--- src/rtl/mux_arbiter.sv ---
// Round-robin arbiter that shares a 2:1 mux between two level requesters.
// It enforces a bounded hold time, and a dead SWITCH cycle lets sel settle before the new grant.
module mux_arbiter #(
  parameter int HOLD_MAX = 8,
  parameter int CNT_W    = $clog2(HOLD_MAX)
) (
  input  logic             clk,
  input  logic             rst_n,
  input  logic [1:0]       req,
  output logic [1:0]       grant,
  output logic             sel,
  output logic             preempt,
  output logic [CNT_W-1:0] hold_cnt
);

  typedef enum logic [1:0] {
    IDLE   = 2'd0,
    GNT0   = 2'd1,
    GNT1   = 2'd2,
    SWITCH = 2'd3
  } state_t;

  localparam logic [CNT_W-1:0] CntMax = CNT_W'(HOLD_MAX - 1);

  state_t           state_q, state_d;
  logic             last_q, last_d;
  logic [1:0]       grant_q, grant_d;
  logic             sel_q, sel_d;
  logic             preempt_q, preempt_d;
  logic [CNT_W-1:0] cnt_q, cnt_d;
  logic             curIdx;

  assign curIdx = (state_q == GNT1);

  always_comb begin
    state_d   = state_q;
    last_d    = last_q;
    preempt_d = 1'b0;
    unique case (state_q)
      IDLE: begin
        unique case (req)
          2'b01:   state_d = GNT0;
          2'b10:   state_d = GNT1;
          2'b11:   state_d = last_q ? GNT0 : GNT1;
          default: state_d = IDLE;
        endcase
      end
      GNT0, GNT1: begin
        if (!req[curIdx]) begin
          last_d  = curIdx;
          state_d = req[~curIdx] ? SWITCH : IDLE;
        end else if (req[~curIdx] && (cnt_q == CntMax)) begin
          last_d    = curIdx;
          state_d   = SWITCH;
          preempt_d = 1'b1;
        end
      end
      SWITCH: state_d = req[~last_q] ? (last_q ? GNT0 : GNT1) : IDLE;
      default: state_d = IDLE;
    endcase

    // Outputs are registered, so they are decoded from the state being entered.
    grant_d = 2'b00;
    sel_d   = sel_q;
    cnt_d   = '0;
    unique case (state_d)
      GNT0: begin
        grant_d = 2'b01;
        sel_d   = 1'b0;
      end
      GNT1: begin
        grant_d = 2'b10;
        sel_d   = 1'b1;
      end
      SWITCH:  sel_d = ~last_d;
      default: sel_d = sel_q;
    endcase
    if ((state_d == state_q) && (state_q == GNT0 || state_q == GNT1)) begin
      cnt_d = (cnt_q == CntMax) ? cnt_q : cnt_q + 1'b1;
    end
  end

  always_ff @(posedge clk) begin
    if (!rst_n) begin
      state_q   <= IDLE;
      last_q    <= 1'b1;
      grant_q   <= 2'b00;
      sel_q     <= 1'b0;
      preempt_q <= 1'b0;
      cnt_q     <= '0;
    end else begin
      state_q   <= state_d;
      last_q    <= last_d;
      grant_q   <= grant_d;
      sel_q     <= sel_d;
      preempt_q <= preempt_d;
      cnt_q     <= cnt_d;
    end
  end

  assign grant    = grant_q;
  assign sel      = sel_q;
  assign preempt  = preempt_q;
  assign hold_cnt = cnt_q;

endmodule

--- config.mk ---
export PLATFORM = ihp-sg13g2
export DESIGN_NAME = mux_arbiter
export DESIGN_NICKNAME = d
export VERILOG_FILES = /design/src/rtl/mux_arbiter.sv
export SDC_FILE = /design/constraint.sdc
export NUM_CORES = 1
export LEC_CHECK = 0
export ABC_AREA = 1
export BUFFER_PORTS_ARGS = -buffer_cell sg13g2_buf_4
export CORE_AREA = 18 18 81 84
export CTS_CLUSTER_DIAMETER = 150
export DETAILED_ROUTE_END_ITERATION = 8
export DIE_AREA = 0 0 99 102
export PLACE_DENSITY = 0.54
export SYNTH_ARGS = -nofsm -noshare
export SYNTH_HDL_FRONTEND = slang
export SYNTH_SLANG_ARGS = --single-unit
--- constraint.sdc ---
create_clock -name clk -period 1.6 [get_ports clk]
set_clock_uncertainty 0.15 [all_clocks]
set_input_delay 0.24 -clock clk [delete_from_list [all_inputs] [get_ports clk]]
set_output_delay 0.24 -clock clk [all_outputs]
set_load 0.005 [all_outputs]
--- ihp-sg13g2_excerpts/config.mk ---
# From ihp-sg13g2/config.mk (excerpt)
# A value set with ?= is a default, which the design's own settings replace.
export DONT_USE_CELLS += \
sg13g2_lgcp_1 \
sg13g2_sighold \
sg13g2_slgcp_1 \
sg13g2_dfrbp_2
export IO_PLACER_V ?= Metal2
export IO_PLACER_H ?= Metal3
export CORE_MARGIN ?= 17.5
export PLACE_DENSITY ?= 0.65
export MIN_ROUTING_LAYER    ?= Metal2
export MAX_ROUTING_LAYER    ?= Metal5
--- ihp-sg13g2_excerpts/tech.lef ---
# From ihp-sg13g2/lef/sg13g2_tech.lef (excerpt)
LAYER Metal2
  TYPE ROUTING ;
  DIRECTION VERTICAL ;
  PITCH 0.48 ;
  WIDTH 0.20 ;
END Metal2
LAYER Metal3
  TYPE ROUTING ;
  DIRECTION HORIZONTAL ;
  PITCH 0.42 ;
  WIDTH 0.20 ;
END Metal3
LAYER Metal4
  TYPE ROUTING ;
  DIRECTION VERTICAL ;
  PITCH 0.48 ;
  WIDTH 0.20 ;
END Metal4
LAYER Metal5
  TYPE ROUTING ;
  DIRECTION HORIZONTAL ;
  PITCH 0.42 ;
  WIDTH 0.20 ;
END Metal5
# From ihp-sg13g2/lef/sg13g2_stdcell.lef (excerpt)
SITE CoreSite
  CLASS CORE ;
  SIZE 0.48 BY 3.78 ;
END CoreSite
--- ihp-sg13g2_excerpts/setRC.tcl ---
# From ihp-sg13g2/setRC.tcl (excerpt)
# Resistance in kohm and capacitance in pF, per um of wire. Final timing uses extracted values instead.
set_layer_rc -layer Metal2 -resistance 2.53519E-03 -capacitance 1.69121E-04
set_layer_rc -layer Metal3 -resistance 1.54329E-03 -capacitance 1.82832E-04
set_layer_rc -layer Metal4 -resistance 6.31424E-04 -capacitance 1.66454E-04
set_layer_rc -layer Metal5 -resistance 6.84051E-04 -capacitance 8.57431E-05
set_wire_rc -signal -resistance 2.07259E-03 -capacitance 1.73072E-04
set_wire_rc -clock -resistance 2.48603E-03 -capacitance 1.44812E-04
--- ihp-sg13g2_excerpts/cells.lib ---
/* Excerpt of the cell library that the flow read, with its values unchanged. It holds, for a
   selection of cell families, the type with the most total area after synthesis. Some cells of the
   worst setup path after synthesis are included. Delay tables are given for some arcs of that path.
   Everything else is left out. */
/* ihp-sg13g2/lib/sg13g2_stdcell_typ_1p20V_25C.lib */
library (sg13g2_stdcell_typ_1p20V_25C) {
  delay_model : table_lookup;
  capacitive_load_unit (1,pf);
  leakage_power_unit : "1pW";
  time_unit : "1ns";
  voltage_unit : "1V";
  nom_temperature : 25;
  nom_voltage : 1.2;
  operating_conditions (sg13g2_stdcell_typ_1p20V_25C) {
    process : 1;
    temperature : 25;
    voltage : 1.2;
  }
  lu_table_template (TIMING_DELAY_7x7ds1) {
    variable_1 : input_net_transition;
    variable_2 : total_output_net_capacitance;
  }
  cell (sg13g2_a21oi_2) {
    area : 14.5152;
    cell_leakage_power : 228.946;
    pin (Y) {
      direction : "output";
      function : "!((A1*A2)+B1)";
    }
    pin (A1) {
      direction : "input";
      capacitance : 0.00581304;
    }
    pin (A2) {
      direction : "input";
      capacitance : 0.00608028;
    }
    pin (B1) {
      direction : "input";
      capacitance : 0.00564011;
    }
  }
  cell (sg13g2_dfrbpq_1) {
    area : 48.9888;
    cell_leakage_power : 510.516;
    pin (Q) {
      direction : "output";
      function : "IQ";
    }
    pin (CLK) {
      direction : "input";
      capacitance : 0.00276968;
    }
    pin (D) {
      direction : "input";
      capacitance : 0.00141962;
    }
    pin (RESET_B) {
      direction : "input";
      capacitance : 0.00508666;
    }
    ff (IQ,IQN) {
      clear : "RESET_B'";
      clocked_on : "CLK";
      next_state : "D";
    }
  }
  cell (sg13g2_inv_1) {
    area : 5.4432;
    cell_leakage_power : 63.0032;
    pin (Y) {
      direction : "output";
      function : "!(A)";
    }
    pin (A) {
      direction : "input";
      capacitance : 0.00286745;
    }
  }
  cell (sg13g2_inv_8) {
    area : 18.144;
    pin (Y) {
      direction : "output";
      function : "!(A)";
      timing () {
        related_pin : "A";
        timing_sense : negative_unate;
        timing_type : combinational;
        cell_fall (TIMING_DELAY_7x7ds1) {
          index_1 ("0.0186, 0.0966, 0.174, 0.3294, 0.6408, 1.263, 2.5074");
          index_2 ("0.001, 0.1872, 0.312, 0.5184, 0.864, 1.44, 2.4");
          values ( \
            "0.0159371, 0.0723144, 0.107146, 0.164706, 0.26106, 0.421597, 0.689141", \
            "0.0310848, 0.117886, 0.155919, 0.214725, 0.311194, 0.471667, 0.73927", \
            "0.0387197, 0.151832, 0.196554, 0.260868, 0.359994, 0.520693, 0.788143", \
            "0.0482215, 0.202612, 0.260273, 0.338249, 0.449549, 0.617043, 0.885419", \
            "0.0610033, 0.277622, 0.355669, 0.458757, 0.597622, 0.791836, 1.07819", \
            "0.0778976, 0.381385, 0.493128, 0.634615, 0.822966, 1.07065, 1.41234", \
            "0.0993741, 0.516814, 0.678424, 0.88408, 1.14375, 1.48657, 1.93235" \
          );
        }
      }
    }
    pin (A) {
      direction : "input";
      capacitance : 0.0224507;
    }
  }
  cell (sg13g2_nand2_1) {
    area : 7.2576;
    cell_leakage_power : 81.2456;
    pin (Y) {
      direction : "output";
      function : "!(A*B)";
    }
    pin (A) {
      direction : "input";
      capacitance : 0.00288593;
    }
    pin (B) {
      direction : "input";
      capacitance : 0.00297812;
    }
  }
  cell (sg13g2_nand2_2) {
    area : 10.8864;
    pin (Y) {
      direction : "output";
      function : "!(A*B)";
      timing () {
        related_pin : "A";
        timing_sense : negative_unate;
        timing_type : combinational;
        cell_rise (TIMING_DELAY_7x7ds1) {
          index_1 ("0.0186, 0.0966, 0.174, 0.3294, 0.6408, 1.263, 2.5074");
          index_2 ("0.001, 0.0468, 0.078, 0.1296, 0.216, 0.36, 0.6");
          values ( \
            "0.0204448, 0.0866931, 0.130066, 0.201709, 0.321519, 0.521535, 0.854174", \
            "0.0389719, 0.129352, 0.17423, 0.246253, 0.366263, 0.566894, 0.898911", \
            "0.0479238, 0.162963, 0.213153, 0.287989, 0.408361, 0.608127, 0.94122", \
            "0.0586559, 0.215349, 0.278572, 0.365618, 0.493871, 0.696396, 1.0294", \
            "0.0700427, 0.290943, 0.376267, 0.490198, 0.644725, 0.866484, 1.20814", \
            "0.0791267, 0.387389, 0.510154, 0.665455, 0.870482, 1.14542, 1.53377", \
            "0.0791996, 0.503868, 0.678895, 0.90381, 1.19155, 1.56492, 2.05927" \
          );
        }
      }
    }
    pin (A) {
      direction : "input";
      capacitance : 0.00559162;
    }
    pin (B) {
      direction : "input";
      capacitance : 0.00571313;
    }
  }
  cell (sg13g2_nor2_1) {
    area : 7.2576;
    cell_leakage_power : 82.9235;
    pin (Y) {
      direction : "output";
      function : "!(A+B)";
    }
    pin (A) {
      direction : "input";
      capacitance : 0.00304068;
    }
    pin (B) {
      direction : "input";
      capacitance : 0.00291906;
    }
  }
  cell (sg13g2_nor2_2) {
    area : 10.8864;
    pin (Y) {
      direction : "output";
      function : "!(A+B)";
      timing () {
        related_pin : "A";
        timing_sense : negative_unate;
        timing_type : combinational;
        cell_fall (TIMING_DELAY_7x7ds1) {
          index_1 ("0.0186, 0.0966, 0.174, 0.3294, 0.6408, 1.263, 2.5074");
          index_2 ("0.001, 0.0234, 0.039, 0.0648, 0.108, 0.18, 0.3");
          values ( \
            "0.0236448, 0.0508169, 0.0683908, 0.097183, 0.145152, 0.224997, 0.357875", \
            "0.0488899, 0.091966, 0.11369, 0.145627, 0.195128, 0.275196, 0.407952", \
            "0.0630889, 0.119788, 0.147083, 0.184969, 0.24015, 0.323685, 0.457255", \
            "0.0821447, 0.160538, 0.196736, 0.246165, 0.313683, 0.409898, 0.552432", \
            "0.107761, 0.21851, 0.269656, 0.336558, 0.427792, 0.549322, 0.718819", \
            "0.140389, 0.295625, 0.369342, 0.466302, 0.592059, 0.759088, 0.979223", \
            "0.180284, 0.392225, 0.497334, 0.637543, 0.821696, 1.05597, 1.36156" \
          );
        }
      }
    }
    pin (A) {
      direction : "input";
      capacitance : 0.00580332;
    }
    pin (B) {
      direction : "input";
      capacitance : 0.00560432;
    }
  }
}
**Cells and area after synthesis, for the excerpt's cell types**

Instances and area:

| cell | count | area of all instances (um^2) |
|---|---|---|
| dfrbpq_1 | 10 | 489.9 |
| nand2_1 | 14 | 101.6 |
| nor2_1 | 12 | 87.1 |
| inv_1 | 12 | 65.3 |
| nand2_2 | 5 | 54.4 |
| a21oi_2 | 2 | 29.0 |
| nor2_2 | 2 | 21.8 |
| inv_8 | 1 | 18.1 |
| other types (12) | 24 | 237.6 |
| total | 82 | 1104.9 |

**Slew, load and delay along the worst setup path after synthesis**

OpenSTA, ideal clock, no wires.

- Path kind: register -> register
- Clock arrival at the launching flip-flop: 0.0000 ns

Arcs:

| cell | timing arc | transitions | slew at the input (ns) | fanout | load capacitance (pF) | cell delay (ns) |
|---|---|---|---|---|---|---|
| dfrbpq_1 | CLK -> Q | rise -> rise | 0.0000 | 5 | 0.0350 | 0.2448 |
| inv_8 | A -> Y | rise -> fall | 0.1497 | 4 | 0.0140 | 0.0437 |
| nand2_2 | A -> Y | fall -> rise | 0.0314 | 4 | 0.0123 | 0.0408 |
| nand2_1 | A -> Y | rise -> fall | 0.0396 | 2 | 0.0110 | 0.0804 |
| nand2_2 | A -> Y | fall -> rise | 0.0759 | 4 | 0.0146 | 0.0590 |
| nand2_2 | A -> Y | rise -> fall | 0.0520 | 2 | 0.0085 | 0.0547 |
| nand2_2 | A -> Y | fall -> rise | 0.0435 | 2 | 0.0086 | 0.0386 |
| nand2_2 | A -> Y | rise -> fall | 0.0434 | 2 | 0.0087 | 0.0524 |
| nand2_1 | A -> Y | fall -> rise | 0.0424 | 1 | 0.0029 | 0.0352 |
| nand2_1 | A -> Y | rise -> fall | 0.0345 | 2 | 0.0085 | 0.0675 |
| nor2_2 | B -> Y | fall -> rise | 0.0644 | 1 | 0.0058 | 0.0593 |
| nor2_2 | A -> Y | rise -> fall | 0.0500 | 3 | 0.0085 | 0.0450 |
| nor3_1 | C -> Y | fall -> rise | 0.0308 | 1 | 0.0014 | 0.0626 |

- Arrival time: 0.8839 ns
- Data required time: 1.3209 ns
- Setup slack: 0.4370 ns

==> results.md <==
* Clock network power share at 15.1%
* Drt total wl at 1.65 mm
* Seq pwr share at 65.9%
* Post-synth top area share at 44.3%
* Synth Cell Area at ~0.0011 mm²
* Routed Antenna Nets at 0
* Top post-synthesis cells by count: nand2_1 (14), inv_1 (12), nor2_1 (12), dfrbpq_1 (10), nand3_1 (6)
* Effective utilization at floorplan at 27.6%
* Final GP Congestion at 0.454
* Leak at ~170 nW
* Die area at 0.0101 mm²
* Antenna diodes at 0
* Sequential area share after synthesis at ~44%
* Worst Tran Pin Value at 0.182 ns
* Pwr/cell area at 426 mW/mm²
* First-pass GRT wire length at 2.91 mm
* Vias in the first global route at 545
* Outcome: completed
* CTS clk-pin slew, worst paths at 0.06 ns
* Gate Count Post-Synth at 82
* CTS max path bufs at 2
* WL/cell at 15.8 µm
* Clock latency on the worst-skew pair at 0.15 ns
* Worst path max stage delay at approximately 0.26 ns
* Maximum fanout along the worst path at 5
* CP Data Required Time at 1.47 ns
* Drt initial violations at 34
* Initial antenna violation count at 0
* Unique masters post-synth at 20
* H-Tree Level Count at 1
* Top post-synthesis cells by area: dfrbpq_1 (44%), nand2_1 (9.2%), nor2_1 (7.9%), inv_1 (5.9%), nand2_2 (4.9%)
* Metal3 Wirelength at 677 µm
* Grt total ovfl at 0
* Final hold vios at 0
* Cts repair resizes at 0
* Logic pwr share at 19.0%
* Wire length on Metal2 at 967 µm
* Max-cap viol count at 0
* Core Region at between 0.004 and 0.005 mm²
* Worst VDD drop at 4.38 mV
* DR vias/cell at roughly 5.1
* Metal4 WL at 4 µm
* Switching Power at 0.125 mW
* Post-CTS setup buffer count at 0
* Pwr Total at 0.565 mW
* CP delay by family, top: simple AND/OR/NAND/NOR gates
* Cts hold-fix bufs at 0
* Filler cells at 278
* IO Pins at 11
* Via count of the routed design at approximately 530
* Finished Layout Cells at roughly 100
* Chip width at between 90 and 100 µm
* Synth area leader: dfrbpq_1
* WP buf/inv at 1
* Setup CP Type: register to register
* Crit path DAT at 1.17 ns
* Final setup fails at 0
* Post-Route Setup TNS at 0 ns
* First-pass DRT Iterations at 4
* Total global-route track usage at 2.64%
* CTS root buf: buf_2
* Worst hold path class: primary input to register
* YS warnings at 1
* Setup crit start kind: register
* Int Power at 0.440 mW
* Relative slew slack at 92.8%
* CTS sink count at 10
* P&R area growth vs syn at 20.0%
* Max-fanout violation count at 0
* Share of layout cells above drive strength 1 at 22.1%
* TritonCTS Buffers at 3
* Final Util at 33.1%
* Ys flop type: dfrbpq_1
* DP HPWL at 1.42 mm
* Row count at 17
* Clock tree from TritonCTS: built
* Final worst path period share at 81.2%
* #FFs+latches synth at 10
* Largest net degree at the start of global routing at 8
* Max Slew Vio Count at 0
* Crit-path cells: inv_8 > nand2_2 > o21ai_1 > nand2_2 > nand2_1 > nand3_1 > nor2_2 > nor2_2 > nor3_1
* Worst path slowest cell: dfrbpq_1
* DRC Markers at 0
* RSZ-0062 raised after global routing: no
* Port Buffer Count at 10
* Net Sw Frac at 22.1%
* Crit path time final at 1.30 ns
* Highest Clock Rate at ~770 MHz
* Placed insts at about 100
* Final #Nets at 110
* CP Capture Type: register
* Count leader, synth: nand2_1
* Avg Cell Area, Syn at 13.5 µm²
* Die height at 102 µm
* Tapcells at 0
## cells in the final DEF (no fill, tap or decap)
master	n
nand2b_1	1
a21oi_1	2
and2_1	1
buf_1	1
nor4_1	1
nand2_2	5
nor2b_1	1
a22oi_1	1
nor2_1	12
dfrbpq_1	10
nor2_2	2
inv_8	1
inv_1	12
nand2_1	14
buf_2	3
nand3_1	6
buf_4	10
o21ai_1	3
tiehi	10
a21oi_2	2
nand3b_1	1
nor3_1	5
## registers in the layout, summed over array words and instances, names as in the netlist
register  flops
preempt       1
grant         2
last_q        1
sel           1
hold_cnt      3
state_q       2
## kinds of logic after synthesis
family	Yosys count	share of synthesized area, %
buffers and inverters	14	9.69
flip-flops	10	44.3
AO/OA/AOI/OAI	8	7.71
other	1	0.657
AND/OR/NAND/NOR	49	37.6
## routing by layer
| layer | share of wire [%] | up-vias | track usage, % |
|---|---|---|---|
| Metal3 | 41 | 2 | 4.05 |
| Metal2 | 59 | 227 | 6.77 |
| Metal1 | - | 300 | - |
| Metal5 | 0 | - | 0 |
| Metal4 | 0.24 | 0 | 0 |
## through the flow
stage	setup slack [ns]	hold slack, ns	instance area (µm²)
finish	0.300	0.0952	1330
global route	0.125	0.0882	1330
CTS	0.284	0.0882	1330
detailed placement	0.290	0.167	1300
global placement	0.283	0.158	1300
floorplan	0.437	0.146	1170
## power by group through the flow
stage / sequential [mW] / combinational (mW) / clock, mW
floorplan: 0.375 / 0.0803 / 0
global placement: 0.378 / 0.107 / 0
detailed placement: 0.378 / 0.107 / 0
CTS: 0.372 / 0.108 / 0.0905
global route: 0.374 / 0.125 / 0.0969
finish: 0.372 / 0.107 / 0.0852
## area by class of cell
type / count / area [µm²] / share of cell area (%)
Timing Repair Buffer: 11 / 152 / 11.5
Inverter: 13 / 83.5 / 6.29
Multi-Input combinational cell: 57 / 501 / 37.8
Sequential cell: 10 / 490 / 36.9
Tie cell: 10 / 72.6 / 5.47
Clock buffer: 3 / 27.2 / 2.05
## path summary, 6_finish.rpt
kind	from	to	slack [ns]	cells after the start
setup reg to reg	state_q[0]$_SDFF_PN0_	hold_cnt[2]$_SDFFE_PN0N_	0.30	9
hold reg to reg	hold_cnt[2]$_SDFFE_PN0N_	hold_cnt[2]$_SDFFE_PN0N_	0.18	2
hold / removal	rst_n	last_q$_SDFF_PN1_	0.1	2
setup / recovery	state_q[0]$_SDFF_PN0_	hold_cnt[2]$_SDFFE_PN0N_	0.30	9
Note: power is estimated with default switching activity, not from simulation.
